<file path="src/rtl/data_store_buf_pkg.sv">
// Shared constants for the core data-port store buffer.
package data_store_buf_pkg;

  localparam int unsigned STORE_BUF_DEPTH = 4;
  localparam int unsigned INST_ADDR_WIDTH = 32;
  localparam int unsigned REG_DATA_WIDTH  = 32;

endpackage

</file>
<file path="src/rtl/data_store_buf_if.sv">
// Core data port plus memory read/write port of the store buffer.
// The slave side is the buffer; the master side is the core/memory environment.
interface data_store_buf_if
  import data_store_buf_pkg::*;
#(
  parameter int unsigned AW = INST_ADDR_WIDTH,
  parameter int unsigned DW = REG_DATA_WIDTH
);
  logic          data_ce_i;
  logic          data_we_i;
  logic [AW-1:0] data_addr_i;
  logic [DW-1:0] data_i;
  logic [DW-1:0] data_o;
  logic [AW-1:0] mem_raddr_o;
  logic [DW-1:0] mem_rdata_i;
  logic          mem_req_o;
  logic          mem_gnt_i;
  logic [AW-1:0] mem_waddr_o;
  logic [DW-1:0] mem_wdata_o;
  logic          full_o;
  logic          empty_o;
  logic          overflow_o;

  modport slave (
    input  data_ce_i, data_we_i, data_addr_i, data_i, mem_rdata_i, mem_gnt_i,
    output data_o, mem_raddr_o, mem_req_o, mem_waddr_o, mem_wdata_o,
           full_o, empty_o, overflow_o
  );

  modport master (
    output data_ce_i, data_we_i, data_addr_i, data_i, mem_rdata_i, mem_gnt_i,
    input  data_o, mem_raddr_o, mem_req_o, mem_waddr_o, mem_wdata_o,
           full_o, empty_o, overflow_o
  );
endinterface

</file>
<file path="src/rtl/data_store_buf_match.sv">
// Combinational youngest-match search over the valid store-buffer entries.
module store_buf_match
  import data_store_buf_pkg::*;
#(
  parameter int unsigned DEPTH = STORE_BUF_DEPTH,
  parameter int unsigned AW    = INST_ADDR_WIDTH,
  parameter int unsigned DW    = REG_DATA_WIDTH
) (
  input  logic [AW-1:0]              addr_i,
  input  logic [AW-1:0]              entry_addr_i [DEPTH],
  input  logic [DW-1:0]              entry_data_i [DEPTH],
  input  logic [$clog2(DEPTH)-1:0]   head_i,
  input  logic [$clog2(DEPTH):0]     count_i,
  output logic                       hit_o,
  output logic [DW-1:0]              hit_data_o
);
  localparam int unsigned PW = $clog2(DEPTH);
  localparam int unsigned CW = PW + 1;

  logic [PW-1:0] idx;

  // Walk oldest to youngest; the last match written wins, i.e. the youngest.
  always_comb begin
    hit_o      = 1'b0;
    hit_data_o = '0;
    idx        = '0;
    for (int unsigned i = 0; i < DEPTH; i++) begin
      idx = head_i + PW'(i);
      if ((CW'(i) < count_i) && (entry_addr_i[idx] == addr_i)) begin
        hit_o      = 1'b1;
        hit_data_o = entry_data_i[idx];
      end
    end
  end
endmodule

</file>
<file path="src/rtl/data_store_buf.sv">
// Store FIFO between the core data port and the arbitrated data-memory write port.
// Define STORE_BUF_FWD_EN to forward loads from the youngest matching buffered store.
module data_store_buf
  import data_store_buf_pkg::*;
#(
  parameter int unsigned DEPTH = STORE_BUF_DEPTH,
  parameter int unsigned AW    = INST_ADDR_WIDTH,
  parameter int unsigned DW    = REG_DATA_WIDTH
) (
  input  logic           clk,
  input  logic           rst,
  data_store_buf_if.slave bus
);
  localparam int unsigned PW = $clog2(DEPTH);
  localparam int unsigned CW = PW + 1;

  logic [PW-1:0] head_q, head_d;
  logic [PW-1:0] tail_q, tail_d;
  logic [CW-1:0] count_q, count_d;
  logic          overflow_q, overflow_d;
  logic [AW-1:0] addr_q [DEPTH];
  logic [DW-1:0] data_q [DEPTH];

  logic full_c, empty_c, store_c, push_c, pop_c;

  assign full_c  = (count_q == CW'(DEPTH));
  assign empty_c = (count_q == '0);
  assign store_c = bus.data_ce_i & bus.data_we_i;
  assign pop_c   = ~empty_c & bus.mem_gnt_i;
  assign push_c  = store_c & (~full_c | pop_c);

  always_comb begin
    head_d     = head_q;
    tail_d     = tail_q;
    count_d    = count_q;
    overflow_d = overflow_q;
    if (push_c) tail_d = tail_q + PW'(1);
    if (pop_c)  head_d = head_q + PW'(1);
    case ({push_c, pop_c})
      2'b10:   count_d = count_q + CW'(1);
      2'b01:   count_d = count_q - CW'(1);
      default: count_d = count_q;
    endcase
    if (store_c && !push_c) overflow_d = 1'b1;
  end

  always_ff @(posedge clk or posedge rst) begin
    if (rst) begin
      head_q     <= '0;
      tail_q     <= '0;
      count_q    <= '0;
      overflow_q <= 1'b0;
    end else begin
      head_q     <= head_d;
      tail_q     <= tail_d;
      count_q    <= count_d;
      overflow_q <= overflow_d;
    end
  end

  // Entry storage is cleared so the write-port payload reads zero after reset.
  always_ff @(posedge clk or posedge rst) begin
    if (rst) begin
      for (int unsigned i = 0; i < DEPTH; i++) begin
        addr_q[i] <= '0;
        data_q[i] <= '0;
      end
    end else if (push_c) begin
      addr_q[tail_q] <= bus.data_addr_i;
      data_q[tail_q] <= bus.data_i;
    end
  end

  assign bus.mem_req_o   = ~empty_c;
  assign bus.mem_waddr_o = addr_q[head_q];
  assign bus.mem_wdata_o = data_q[head_q];
  assign bus.full_o      = full_c;
  assign bus.empty_o     = empty_c;
  assign bus.overflow_o  = overflow_q;
  assign bus.mem_raddr_o = bus.data_addr_i;

`ifdef STORE_BUF_FWD_EN
  logic          hit_c;
  logic [DW-1:0] hit_data_c;

  store_buf_match #(
    .DEPTH (DEPTH),
    .AW    (AW),
    .DW    (DW)
  ) u_match (
    .addr_i       (bus.data_addr_i),
    .entry_addr_i (addr_q),
    .entry_data_i (data_q),
    .head_i       (head_q),
    .count_i      (count_q),
    .hit_o        (hit_c),
    .hit_data_o   (hit_data_c)
  );

  assign bus.data_o = (bus.data_ce_i & ~bus.data_we_i & hit_c) ? hit_data_c : bus.mem_rdata_i;
`else
  assign bus.data_o = bus.mem_rdata_i;
`endif
endmodule

</file>
<file path="src/flat_wrapper.sv">
// flat-port wrapper written by rule: the top's interface ports become plain ports
module data_store_buf_flat import data_store_buf_pkg::*;
#(
  parameter int unsigned DEPTH = STORE_BUF_DEPTH,
  parameter int unsigned AW    = INST_ADDR_WIDTH,
  parameter int unsigned DW    = REG_DATA_WIDTH
)
  (clk, rst, bus_data_ce_i, bus_data_we_i, bus_data_addr_i, bus_data_i, bus_mem_rdata_i, bus_mem_gnt_i, bus_data_o, bus_mem_raddr_o, bus_mem_req_o, bus_mem_waddr_o, bus_mem_wdata_o, bus_full_o, bus_empty_o, bus_overflow_o);
  data_store_buf_if #(.AW(AW), .DW(DW)) bus_i ();
  input  logic clk;
  input  logic rst;
  input wire logic [$bits(bus_i.data_ce_i)-1:0] bus_data_ce_i;
  input wire logic [$bits(bus_i.data_we_i)-1:0] bus_data_we_i;
  input wire logic [$bits(bus_i.data_addr_i)-1:0] bus_data_addr_i;
  input wire logic [$bits(bus_i.data_i)-1:0] bus_data_i;
  input wire logic [$bits(bus_i.mem_rdata_i)-1:0] bus_mem_rdata_i;
  input wire logic [$bits(bus_i.mem_gnt_i)-1:0] bus_mem_gnt_i;
  output wire logic [$bits(bus_i.data_o)-1:0] bus_data_o;
  output wire logic [$bits(bus_i.mem_raddr_o)-1:0] bus_mem_raddr_o;
  output wire logic [$bits(bus_i.mem_req_o)-1:0] bus_mem_req_o;
  output wire logic [$bits(bus_i.mem_waddr_o)-1:0] bus_mem_waddr_o;
  output wire logic [$bits(bus_i.mem_wdata_o)-1:0] bus_mem_wdata_o;
  output wire logic [$bits(bus_i.full_o)-1:0] bus_full_o;
  output wire logic [$bits(bus_i.empty_o)-1:0] bus_empty_o;
  output wire logic [$bits(bus_i.overflow_o)-1:0] bus_overflow_o;
  assign bus_i.data_ce_i = bus_data_ce_i;
  assign bus_i.data_we_i = bus_data_we_i;
  assign bus_i.data_addr_i = bus_data_addr_i;
  assign bus_i.data_i = bus_data_i;
  assign bus_i.mem_rdata_i = bus_mem_rdata_i;
  assign bus_i.mem_gnt_i = bus_mem_gnt_i;
  assign bus_data_o = bus_i.data_o;
  assign bus_mem_raddr_o = bus_i.mem_raddr_o;
  assign bus_mem_req_o = bus_i.mem_req_o;
  assign bus_mem_waddr_o = bus_i.mem_waddr_o;
  assign bus_mem_wdata_o = bus_i.mem_wdata_o;
  assign bus_full_o = bus_i.full_o;
  assign bus_empty_o = bus_i.empty_o;
  assign bus_overflow_o = bus_i.overflow_o;
  data_store_buf #(.DEPTH(DEPTH), .AW(AW), .DW(DW)) u_core (.clk(clk), .rst(rst), .bus(bus_i));
endmodule
</file>
<file path="config.mk">
export PLATFORM = ihp-sg13g2
export DESIGN_NAME = data_store_buf_flat
export DESIGN_NICKNAME = d
export VERILOG_FILES = /design/src/rtl/data_store_buf_pkg.sv /design/src/rtl/data_store_buf_if.sv /design/src/rtl/data_store_buf_match.sv /design/src/rtl/data_store_buf.sv /design/src/flat_wrapper.sv
export SDC_FILE = /design/constraint.sdc
export NUM_CORES = 1
export LEC_CHECK = 0
export CAP_MARGIN = 40
export CORE_MARGIN = 35
export CORE_UTILIZATION = 60
export DETAILED_ROUTE_END_ITERATION = 6
export DONT_BUFFER_PORTS = 1
export GPL_TIMING_DRIVEN = 0
export PLACE_DENSITY = 0.8
export SYNTH_ARGS = -nofsm -noshare
export SYNTH_HDL_FRONTEND = slang
export SYNTH_SLANG_ARGS = --single-unit
</file>
<file path="constraint.sdc">
create_clock -name clk -period 15.55 [get_ports clk]
set_clock_uncertainty 0.1 [all_clocks]
set_input_delay 1.555 -clock clk [delete_from_list [all_inputs] [get_ports clk]]
set_output_delay 1.555 -clock clk [all_outputs]
set_load 0.05 [all_outputs]
</file>
==> run summary, run 1 <==
status: completed
setup bufs post-CTS: 0
YS warnings: 1
Metal4 Routed Length: 536 microns
fin crit share: 24.4%
CTS HTree Levels: 3
Critical-path top delay cell: mux4_1
core area: 35,400 sq um
Setup CP Type: flop to output pin
Worst setup EP type: output pin
Rel. slew slack: 69.6%
hold slack: 0.215 ns
Seq/Total Area, Yosys: 58.8%
GRT overflow: 0
routed length per instance: 51.8 microns
syn_area_per_cell: 29.8 sq um
Worst R2R Start: u_core.count_q[1]$_DFFE_PP0P_
Hold Vio Cnt, Final: 0
clock sink count: 264
area of the mapped netlist: 22,000 sq um
CP Launch Point: u_core.head_q[0]$_DFFE_PP0P_
area grow syn2layout: 12.3%
io pins: 233
WL Metal2: 25,600 microns
gr usage total: 8.55%
fraction of layout cells with a size suffix above 1: 21.1%
CP required: 13.90 ns
initial antenna violation count: 0
Placed Area: 22,700 sq um
DR vias/cell: 7.48
Pwr Density: 126 nW/um^2
Final Max Tran Viols: 0
residual DRC count: 0
# Max-Cap Violations: 0
clk slew on worst S/H paths: 0.03 ns
CP Launch Type: flop
Worst-Skew Late Latency: 0.30 ns
P_leak: 0.904 uW
Hold Crit Class: flop to flop
fillcell total: 1,358
final net count: 976
CTS tree: done
number of gates resized after cts: 0
Post-DRT Antenna Nets: 0
Finish-stage setup viols: 0
crit path max fanout: 8
Slew @ Worst Pin: 0.762 ns
n_taps: 0
simple-gate share of the synthesized area: 0.990%
first-pass GRT wire length: 65,700 microns
Die Width: 261 microns
Hold Crit Start: u_core.addr_q[119]$_DFFE_PP0P_
Min Clock Period, post-route: 3.80 ns
I/O Buffers: 0
chip height: 261 microns
Detail Route Metal3 WL: 19,500 microns
max-fanout violation count: 0
root buf cell: buf_8
Max clock buf depth: 3
fmax: 263 MHz
number of global-route vias before repair: 7,442
Total Neg Setup Slack: 0 ns
die area: 68,400 sq um
Buf+Inv Stages, Crit Path: 5
CTS Hold Bufs: 0
critical path's largest stage delay: 0.50 ns
Compound-Gate Fraction of Synth Area: 0.445%
dpl hpwl: 36,200 microns
DRT Wirelength: 45,600 microns
main combinational cell family by area after synthesis: multiplexers
synthesized instance count: 738
#FFs+latches synth: 264
Cell Rows: 49
cell chain of the critical path: buf_1, buf_2, buf_1, buf_2, buf_1, mux4_1
mux contribution to synthesized area: 33.1%
vias post-DR: 6,582
antenna diode count: 0
largest net degree at the start of global routing: 9
crit path DAT: 2.14 ns
XOR/XNOR Fraction of Synth Area: 0.330%
RSZ-0062 raised after global routing: false
number of buffers created by CTS: 42
cell family with most CP delay: buffers and inverters
library cells used by synthesis: 25
maximum vdd ir drop: 0.00135 V
Placer Congestion: 0.575
syn_nets: 839
most frequent CP cell: buf_1
starting DRC count in detailed routing: 306
Starting Density: 62.2%
Final Cell Area: 24,700 sq um
drt pass-1 iters: 4
==> synth_stat cells, drive strengths merged <==
cell type | number | area, sq um
or4 | 1 | 16.3
xnor2 | 5 | 72.6
nor4 | 5 | 65.3
nor2 | 3 | 21.8
mux4 | 64 | 2440
buf | 111 | 1350
and2 | 4 | 36.3
a21oi | 2 | 18.1
nor3 | 3 | 27.2
inv | 6 | 45.4
nand2 | 4 | 29.0
dfrbpq | 264 | 12900
o21ai | 3 | 27.2
mux2 | 257 | 4840
nand3 | 1 | 9.07
nand3b | 1 | 12.7
a221oi | 1 | 14.5
a21o | 3 | 38.1
==> logic make-up after synthesis <==
family / count (synthesis)
flip-flops: 264
buffers and inverters: 117
multiplexers: 321
XOR/XNOR: 5
AO/OA/AOI/OAI: 9
AND/OR/NAND/NOR: 22
==> layout by cell type, fill, tap and decap left out, types with 4 or more instances in the layout <==
cell type  count
buf_16        41
nand2_1        4
nor4_1         4
mux4_1        64
mux2_2        97
buf_1        167
buf_2          5
mux2_1       160
and2_1         4
xnor2_1        5
inv_1          5
dfrbpq_1     264
buf_8         39
==> final cells by class <==
| class | instances | area [sq um] | share of cell area [%] |
|---|---|---|---|
| flip-flops and latches | 264 | 12900 | 52.4 |
| repair buffers | 93 | 675 | 2.73 |
| inverters | 6 | 45.4 | 0.184 |
| plain buffers | 111 | 1350 | 5.47 |
| multi-input cells | 357 | 7670 | 31.0 |
| clock buffers | 49 | 2030 | 8.21 |
==> worst reg2reg max path, stage delays in order (launching register included) <==
cell and delay, ns:
dfrbpq_1 0.18, buf_8 0.08, buf_1 0.14, nor4_2 0.34
or4_2 0.23, buf_16 0.08, buf_1 0.29, buf_8 0.18
buf_1 0.27, mux2_1 0.24
==> per-layer routing <==
metal | share of wire (%) | vias up | track usage, %
Metal1 | - | 3232 | -
Metal2 | 56 | 3267 | 21.6
Metal3 | 43 | 83 | 13.4
Metal4 | 1.2 | 0 | 0.0616
Metal5 | 0 | - | 0
==> power breakdown <==
part           switching [uW]  internal, uW  total (uW)
sequential                121          1380        1500
combinational             541           446         986
clock                     200           414         615
==> flip-flops by register name (all words and copies together) (netlist names) <==
name,flops
u_core.addr_q,128
u_core.bus.overflow_o,1
u_core.count_q,3
u_core.data_q,128
u_core.head_q,2
u_core.tail_q,2
==> final timing paths <==
| check | slack (ns) | to | depth (start not counted) |
|---|---|---|---|
| worst max-delay path | 11.75 | bus_mem_waddr_o[6] | 6 |
| max in group asynchronous | 12.95 | u_core.addr_q[56]$_DFFE_PP0P_ | 5 |
| worst max register to register | 13.30 | u_core.addr_q[60]$_DFFE_PP0P_ | 9 |
| min in group asynchronous | 1.58 | u_core.addr_q[8]$_DFFE_PP0P_ | 2 |
| worst min register to register | 0.22 | u_core.addr_q[119]$_DFFE_PP0P_ | 1 |
| worst min-delay path | 0.22 | u_core.addr_q[119]$_DFFE_PP0P_ | 1 |
==> metrics by stage <==
stage / utilization [%] / std cells / setup WS [ns] / power (uW)
global route: 69.8 / 880 / 11.61 / 3200
CTS: 69.8 / 880 / 11.69 / 3120
floorplan: - / 738 / 9.23 / 2310
global placement: 62.2 / 738 / 8.16 / 2460
detailed placement: 64.1 / 831 / 11.97 / 2500
finish: 69.8 / 880 / 11.75 / 3100
(Power assumes the default switching activity.)
==> inputs of run 2 (changes only) <==
--- a/config.mk
+++ b/config.mk
@@ -7,11 +7,11 @@
 export LEC_CHECK = 0
 export CAP_MARGIN = 40
 export CORE_MARGIN = 35
-export CORE_UTILIZATION = 60
+export CORE_UTILIZATION = 56
 export DETAILED_ROUTE_END_ITERATION = 6
 export DONT_BUFFER_PORTS = 1
 export GPL_TIMING_DRIVEN = 0
-export PLACE_DENSITY = 0.8
+export PLACE_DENSITY = 0.78
 export SYNTH_ARGS = -nofsm -noshare
 export SYNTH_HDL_FRONTEND = slang
 export SYNTH_SLANG_ARGS = --single-unit
==> constraint.sdc (replaced) <==
create_clock -name clk -period 3 [get_ports clk]
set_clock_uncertainty 0.1 [all_clocks]
set_input_delay 0.3 -clock clk [delete_from_list [all_inputs] [get_ports clk]]
set_output_delay 0.3 -clock clk [all_outputs]
set_load 0.05 [all_outputs]
==> run 2 against run 1 <==
Final cell count increased by 4.7%. Global-route usage decreased by 0.41 points. Register-to-register slack got worse by 13 ns. Total power increased to 5.2 times the previous value. Sequential power increased to 5.2 times the previous value. Worst setup slack got worse by 11 ns. Core utilization decreased by 3.3 points. Die area increased by 5.2%. Worst hold slack got worse by 0.19 ns. Largest cell class unchanged.
==> run summary, run 2 (synthesized netlist as in run 1, its figures left out) <==
Placer Congestion: 0.571 (was 0.575)
antenna diode count: 0 (unchanged)
CTS HTree Levels: 3 (unchanged)
setup bufs post-CTS: 0 (unchanged)
Pwr Density: 635 nW/um^2 (was 126 nW/um^2)
cell family with most CP delay: buffers and inverters (unchanged)
number of global-route vias before repair: 7,404 (was 7,442)
Setup CP Type: flop to output pin (unchanged)
fin cells: 921 (was 880)
CP Launch Type: flop (unchanged)
fraction of layout cells with a size suffix above 1: 20.3% (was 21.1%)
Rel. slew slack: 68.9% (was 69.6%)
Cell Rows: 51 (was 49)
worst r2r path cells: 9 (unchanged)
fin util: 66.5% (was 69.8%)
root buf cell: buf_8 (unchanged)
max-fanout violation count: 0 (unchanged)
Min Clock Period, post-route: 2.56 ns
core area: 38,100 sq um (was 35,400 sq um)
area grow syn2layout: 15.3% (was 12.3%)
Worst setup EP type: output pin (unchanged)
Hold Crit Start: bus_data_i[12] (was u_core.addr_q[119]$_DFFE_PP0P_)
fin crit share: 85.3%
io pins: 233 (unchanged)
Hold Crit Depth: 1 (unchanged)
final net count: 1,017 (was 976)
drt pass-1 iters: 4 (unchanged)
die area: 71,900 sq um (was 68,400 sq um)
CTS Hold Bufs: 0 (unchanged)
crit path max fanout: 8 (unchanged)
routed length per instance: 51.5 microns (was 51.8 microns)
clk slew on worst S/H paths: 0.03 ns (about the same)
maximum vdd ir drop: 0.0120 V (was 0.00135 V)
Starting Density: 57.7% (was 62.2%)
CTS tree: done (unchanged)
crit path DAT: 2.16 ns (was 2.14 ns)
number of buffers created by CTS: 42 (unchanged)
Worst R2R Setup Slack: 0.74 ns (was 13.30 ns)
chip height: 268 microns (was 261 microns)
# Max-Cap Violations: 0 (unchanged)
residual DRC count: 0 (unchanged)
dpl hpwl: 36,900 microns (was 36,200 microns)
I/O Buffers: 0 (unchanged)
fmax: 391 MHz
Final Max Tran Viols: 0 (unchanged)
cell chain of the critical path: buf_1, buf_2, buf_1, buf_2, buf_1, mux4_1 (unchanged)
Buf+Inv Stages, Crit Path: 5 (unchanged)
DRT Wirelength: 47,400 microns (was 45,600 microns)
largest net degree at the start of global routing: 9 (unchanged)
P_leak: 1.05 uW (was 0.904 uW)
Max clock buf depth: 3 (unchanged)
GRT overflow: 0 (unchanged)
initial antenna violation count: 0 (unchanged)
n_taps: 0 (unchanged)
most common cell after layout, fill and taps aside: dfrbpq_1 (unchanged)
Worst-Skew Late Latency: 0.30 ns (about the same)
Hold Vio Cnt, Final: 0 (unchanged)
clock sink count: 264 (unchanged)
Total Neg Setup Slack: 0 ns (unchanged)
Cells after DPL: 831 (unchanged)
vias post-DR: 6,793 (was 6,582)
number of gates resized after cts: 0 (unchanged)
most frequent cells in the layout: dfrbpq_1 (264), buf_1 (167), mux2_1 (160), mux2_2 (97), mux4_1 (64) (unchanged)
status: completed (unchanged)
Post-DRT Antenna Nets: 0 (unchanged)
Critical-path top delay cell: mux4_1 (unchanged)
RSZ-0062 raised after global routing: false (unchanged)
gr usage total: 8.14% (was 8.55%)
Die Width: 268 microns (was 261 microns)
first-pass GRT wire length: 65,800 microns (was 65,700 microns)
RR Endpoint: u_core.addr_q[55]$_DFFE_PP0P_ (was u_core.addr_q[60]$_DFFE_PP0P_)
critical path's largest stage delay: 0.50 ns (about the same)
DR vias/cell: 7.38 (was 7.48)
hold path endpoint: u_core.data_q[108]$_DFFE_PP0P_ (was u_core.addr_q[119]$_DFFE_PP0P_)
CP required: 2.60 ns (was 13.90 ns)
Worst R2R Start: u_core.count_q[1]$_DFFE_PP0P_ (unchanged)
Hold Crit Class: input pin to flop (was flop to flop)
leading registers by flop count: u_core.addr_q x128, u_core.data_q x128, u_core.count_q x3 (unchanged)
Slew @ Worst Pin: 0.781 ns (was 0.762 ns)
most frequent CP cell: buf_1 (unchanged)
starting DRC count in detailed routing: 309 (was 306)
Finish-stage setup viols: 0 (unchanged)
## run 2: cell count changes in the layout (fill, tap and decap cells not counted)
| cell | change |
|---|---|
| inv_1 | -1 |
| dlygate4sd3_1 | +41 |
| inv_2 | +1 |
## run 2: layout make-up
class                           count  area (sq um)
Clock buffer                       49          2030
Sequential cell                   264         12900
Inverter                            6          47.2
Buffer                            111          1350
Multi-Input combinational cell    357          7670
Fill cell                        1525         12800
Timing Repair Buffer              134          1340
## run 2: worst reg2reg max path, stage by stage (launching register included)
cell	delay, ns
dfrbpq_1	0.18
buf_8	0.08
buf_1	0.13
nor4_2	0.34
or4_2	0.23
buf_16	0.09
buf_1	0.29
buf_8	0.17
buf_1	0.29
mux2_1	0.24
## run 2: report_power, final
part | internal, uW | switching (uW)
registers | 7140 | 635
logic | 2340 | 2820
clock network | 2150 | 1030
total | 11600 | 4490
## run 2: routing by layer
metal	routed length [microns]	share of wire [%]	global-route usage (%)
Metal4	412	0.87	0.152
Metal3	20600	43	13.0
Metal2	26400	56	20.1
Metal5	0	0	0
## run 2: worst max-delay path by stage
stage	from	endpoint	slack, ns	cells past startpoint
floorplan	rst	u_core.addr_q[0]$_DFFE_PP0P_	0.14	1
global placement	rst	u_core.data_q[15]$_DFFE_PP0P_	-0.43	1
detailed placement	bus_mem_gnt_i	u_core.addr_q[51]$_DFFE_PP0P_	0.64	9
CTS	u_core.head_q[0]$_DFFE_PP0P_	bus_mem_waddr_o[19]	0.34	6
global route	u_core.head_q[0]$_DFFE_PP0P_	bus_mem_waddr_o[6]	0.29	6
finish	u_core.head_q[0]$_DFFE_PP0P_	bus_mem_waddr_o[19]	0.44	6
## run 2: stage by stage
stage / hold slack (ns) / setup slack [ns] / power (uW) / instance area [sq um]
2_1_floorplan: 0.199 / 0.137 / 11900 / 22000
3_3_place_gp: 0.208 / -0.432 / 12700 / 22000
3_5_place_dp: 0.210 / 0.641 / 13000 / 22700
4_1_cts: 0.000499 / 0.343 / 16200 / 24700
5_1_grt: 0.0000299 / 0.287 / 16600 / 25400
6_report: 0.0286 / 0.441 / 16100 / 25400
==> inputs of run 3 (changes only) <==
--- a/config.mk
+++ b/config.mk
@@ -5,13 +5,16 @@
 export SDC_FILE = /design/constraint.sdc
 export NUM_CORES = 1
 export LEC_CHECK = 0
+export ABC_AREA = 0
 export CAP_MARGIN = 40
+export CELL_PAD_IN_SITES_DETAIL_PLACEMENT = 0
+export CELL_PAD_IN_SITES_GLOBAL_PLACEMENT = 1
 export CORE_MARGIN = 35
-export CORE_UTILIZATION = 56
+export CORE_UTILIZATION = 48
 export DETAILED_ROUTE_END_ITERATION = 6
 export DONT_BUFFER_PORTS = 1
 export GPL_TIMING_DRIVEN = 0
-export PLACE_DENSITY = 0.78
+export PLACE_DENSITY_LB_ADDON = 0.1
 export SYNTH_ARGS = -nofsm -noshare
 export SYNTH_HDL_FRONTEND = slang
 export SYNTH_SLANG_ARGS = --single-unit
==> constraint.sdc (replaced) <==
create_clock -name clk -period 3 [get_ports clk]
set_clock_uncertainty 0.1 [all_clocks]
set_input_delay 0.6 -clock clk [delete_from_list [all_inputs] [get_ports clk]]
set_output_delay 0.6 -clock clk [all_outputs]
set_load 0.05 [all_outputs]
==> run 3 against run 2 <==
Sequential share of layout area up 1.4 points. Worst hold slack better by 0.19 ns. Core utilization decreased by 11 points. Clock-buffer cell count unchanged. Clock power about the same. Critical path type unchanged. Critical endpoint is now bus_mem_waddr_o[5]. Largest cell class unchanged.
==> run summary, run 3 (synthesized netlist as in run 1, its figures left out) <==
status: completed (unchanged)
Starting Density: 49.5% (was 57.7%)
CTS Hold Bufs: 0 (unchanged)
core area: 44,400 sq um (was 38,100 sq um)
Worst R2R Setup Slack: 0.76 ns (was 0.74 ns)
DR top layer: Metal4 (unchanged)
Worst R2R Start: u_core.count_q[1]$_DFFE_PP0P_ (unchanged)
Min Clock Period, post-route: 2.73 ns (was 2.56 ns)
die area: 80,700 sq um (was 71,900 sq um)
drt pass-1 iters: 4 (unchanged)
residual DRC count: 0 (unchanged)
Total Neg Setup Slack: 0 ns (unchanged)
dpl hpwl: 37,000 microns (was 36,900 microns)
Metal4 Routed Length: 243 microns (was 412 microns)
internal power: 11,600 uW (about the same)
antenna diode count: 0 (unchanged)
Tot Pwr: 16,000 uW (was 16,100 uW)
most common cell after layout, fill and taps aside: dfrbpq_1 (unchanged)
Clk pwr share: 20.0% (was 19.7%)
number of global-route vias before repair: 7,481 (was 7,404)
fin crit share: 91.1% (was 85.3%)
area grow syn2layout: 12.3% (was 15.3%)
leading registers by flop count: u_core.addr_q x128, u_core.data_q x128, u_core.count_q x3 (unchanged)
Worst-Skew Late Latency: 0.30 ns (about the same)
number of buffers created by CTS: 42 (unchanged)
CP Launch Point: u_core.head_q[0]$_DFFE_PP0P_ (unchanged)
crit path DAT: 2.03 ns (was 2.16 ns)
Final Max Tran Viols: 0 (unchanged)
worst r2r path cells: 9 (unchanged)
crit path max fanout: 8 (unchanged)
switching power: 4430 uW (was 4490 uW)
most frequent cells in the layout: dfrbpq_1 (264), buf_1 (166), mux2_1 (160), mux2_2 (97), mux4_1 (64) (was dfrbpq_1 (264), buf_1 (167), mux2_1 (160), mux2_2 (97), mux4_1 (64))
final net count: 976 (was 1,017)
RR Endpoint: u_core.addr_q[56]$_DFFE_PP0P_ (was u_core.addr_q[55]$_DFFE_PP0P_)
fmax: 366 MHz (was 391 MHz)
io pins: 233 (unchanged)
GRT overflow: 0 (unchanged)
slack of the critical path: 0.267 ns (was 0.441 ns)
CTS tree: done (unchanged)
Placed Area: 22,700 sq um (about the same)
Setup CP Type: flop to output pin (unchanged)
CP required: 2.30 ns (was 2.60 ns)
chip height: 284 microns (was 268 microns)
maximum vdd ir drop: 0.00326 V (was 0.0120 V)
Detail Route Metal3 WL: 19,900 microns (was 20,600 microns)
initial antenna violation count: 0 (unchanged)
DRT Wirelength: 46,400 microns (was 47,400 microns)
Die Width: 284 microns (was 268 microns)
root buf cell: buf_8 (unchanged)
# Max-Cap Violations: 0 (unchanged)
share of power burned in combinational logic: 31.7% (was 32.0%)
Sw Share: 27.6% (was 27.8%)
gr usage total: 7.39% (was 8.14%)
P_leak: 1.45 uW (was 1.05 uW)
Max clock buf depth: 3 (unchanged)
starting DRC count in detailed routing: 236 (was 309)
Placer Congestion: 0.569 (was 0.571)
Pwr Density: 649 nW/um^2 (was 635 nW/um^2)
Rel. slew slack: 70.3% (was 68.9%)
I/O Buffers: 0 (unchanged)
Critical Path Sink: bus_mem_waddr_o[5] (was bus_mem_waddr_o[19])
n_taps: 0 (unchanged)
CTS HTree Levels: 3 (unchanged)
Finish-stage setup viols: 0 (unchanged)
clock sink count: 264 (unchanged)
Slew @ Worst Pin: 0.744 ns (was 0.781 ns)
first-pass GRT wire length: 66,800 microns (was 65,800 microns)
routed length per instance: 52.7 microns (was 51.5 microns)
fraction of layout cells with a size suffix above 1: 21.4% (was 20.3%)
Sequential Power Share: 48.3% (was 48.2%)
Hold Vio Cnt, Final: 0 (unchanged)
Final Cell Area: 24,700 sq um (was 25,400 sq um)
Hold Crit Class: flop to flop (was input pin to flop)
WL Metal2: 26,200 microns (was 26,400 microns)
Cell Rows: 55 (was 51)
Worst setup EP type: output pin (unchanged)
vias post-DR: 6,490 (was 6,793)
RSZ-0062 raised after global routing: false (unchanged)
DR vias/cell: 7.38 (about the same)
clk slew on worst S/H paths: 0.03 ns (about the same)
hold slack: 0.214 ns (was 0.0286 ns)
Post-DRT Antenna Nets: 0 (unchanged)
max-fanout violation count: 0 (unchanged)
CP Launch Type: flop (unchanged)
fillcell total: 2,120 (was 1,525)
post-place setup slack: 0.329 ns (was 0.641 ns)
largest net degree at the start of global routing: 9 (unchanged)
-- run 3: metrics by stage --
| stage | std cells | utilization [%] |
|---|---|---|
| floorplan | 738 | - |
| global placement | 738 | 49.5 |
| detailed placement | 831 | 51.1 |
| CTS | 880 | 55.6 |
| global route | 880 | 55.6 |
| finish | 880 | 55.6 |
-- run 3: power by group through the flow --
stage | registers (uW) | clock network [uW] | logic, uW
after detailed placement | 7790 | 0 | 5200
after global placement | 7680 | 0 | 5060
after floorplan | 7540 | 0 | 4350
after CTS | 7750 | 3220 | 5230
final | 7740 | 3200 | 5090
after global routing | 7870 | 3330 | 5410
-- run 3: layout make-up --
type | count | area, sq um | share of cell area, %
Multi-Input combinational cell | 357 | 7670 | 31.0
Sequential cell | 264 | 12900 | 52.4
Buffer | 111 | 1350 | 5.46
Timing Repair Buffer | 93 | 677 | 2.74
Inverter | 6 | 50.8 | 0.206
Clock buffer | 49 | 2030 | 8.20
-- run 3: timing repair --
item                                   in CTS  in global routing
resized for setup                           0                  1
setup endpoints to repair                   0                 30
endpoints found under the hold margin       0                  0
setup buffers                               0                  0
-- run 3: worst min-delay path by stage --
| stage | cells after the start | slack [ns] | end | startpoint |
|---|---|---|---|---|
| 2_1_floorplan | 1 | 0.20 | u_core.addr_q[64]$_DFFE_PP0P_ | u_core.addr_q[64]$_DFFE_PP0P_ |
| 3_3_place_gp | 1 | 0.21 | u_core.addr_q[74]$_DFFE_PP0P_ | u_core.addr_q[74]$_DFFE_PP0P_ |
| 3_5_place_dp | 1 | 0.21 | u_core.data_q[120]$_DFFE_PP0P_ | u_core.data_q[120]$_DFFE_PP0P_ |
| 4_1_cts | 1 | 0.22 | u_core.addr_q[105]$_DFFE_PP0P_ | u_core.addr_q[105]$_DFFE_PP0P_ |
| 5_1_grt | 1 | 0.22 | u_core.addr_q[12]$_DFFE_PP0P_ | u_core.addr_q[12]$_DFFE_PP0P_ |
| 6_report | 1 | 0.21 | u_core.addr_q[46]$_DFFE_PP0P_ | u_core.addr_q[46]$_DFFE_PP0P_ |
-- run 3: layer usage --
metal	global-route usage (%)	vias up
Metal5	0	-
Metal4	0.0419	0
Metal3	11.6	46
Metal2	18.6	3205
Metal1	-	3239
-- run 3: worst max-delay path, cell delays in order, from the launching register on --
cell	delay [ns]
dfrbpq_1	0.19
buf_1	0.10
buf_2	0.12
buf_2	0.24
buf_2	0.19
buf_1	0.39
mux4_1	0.49
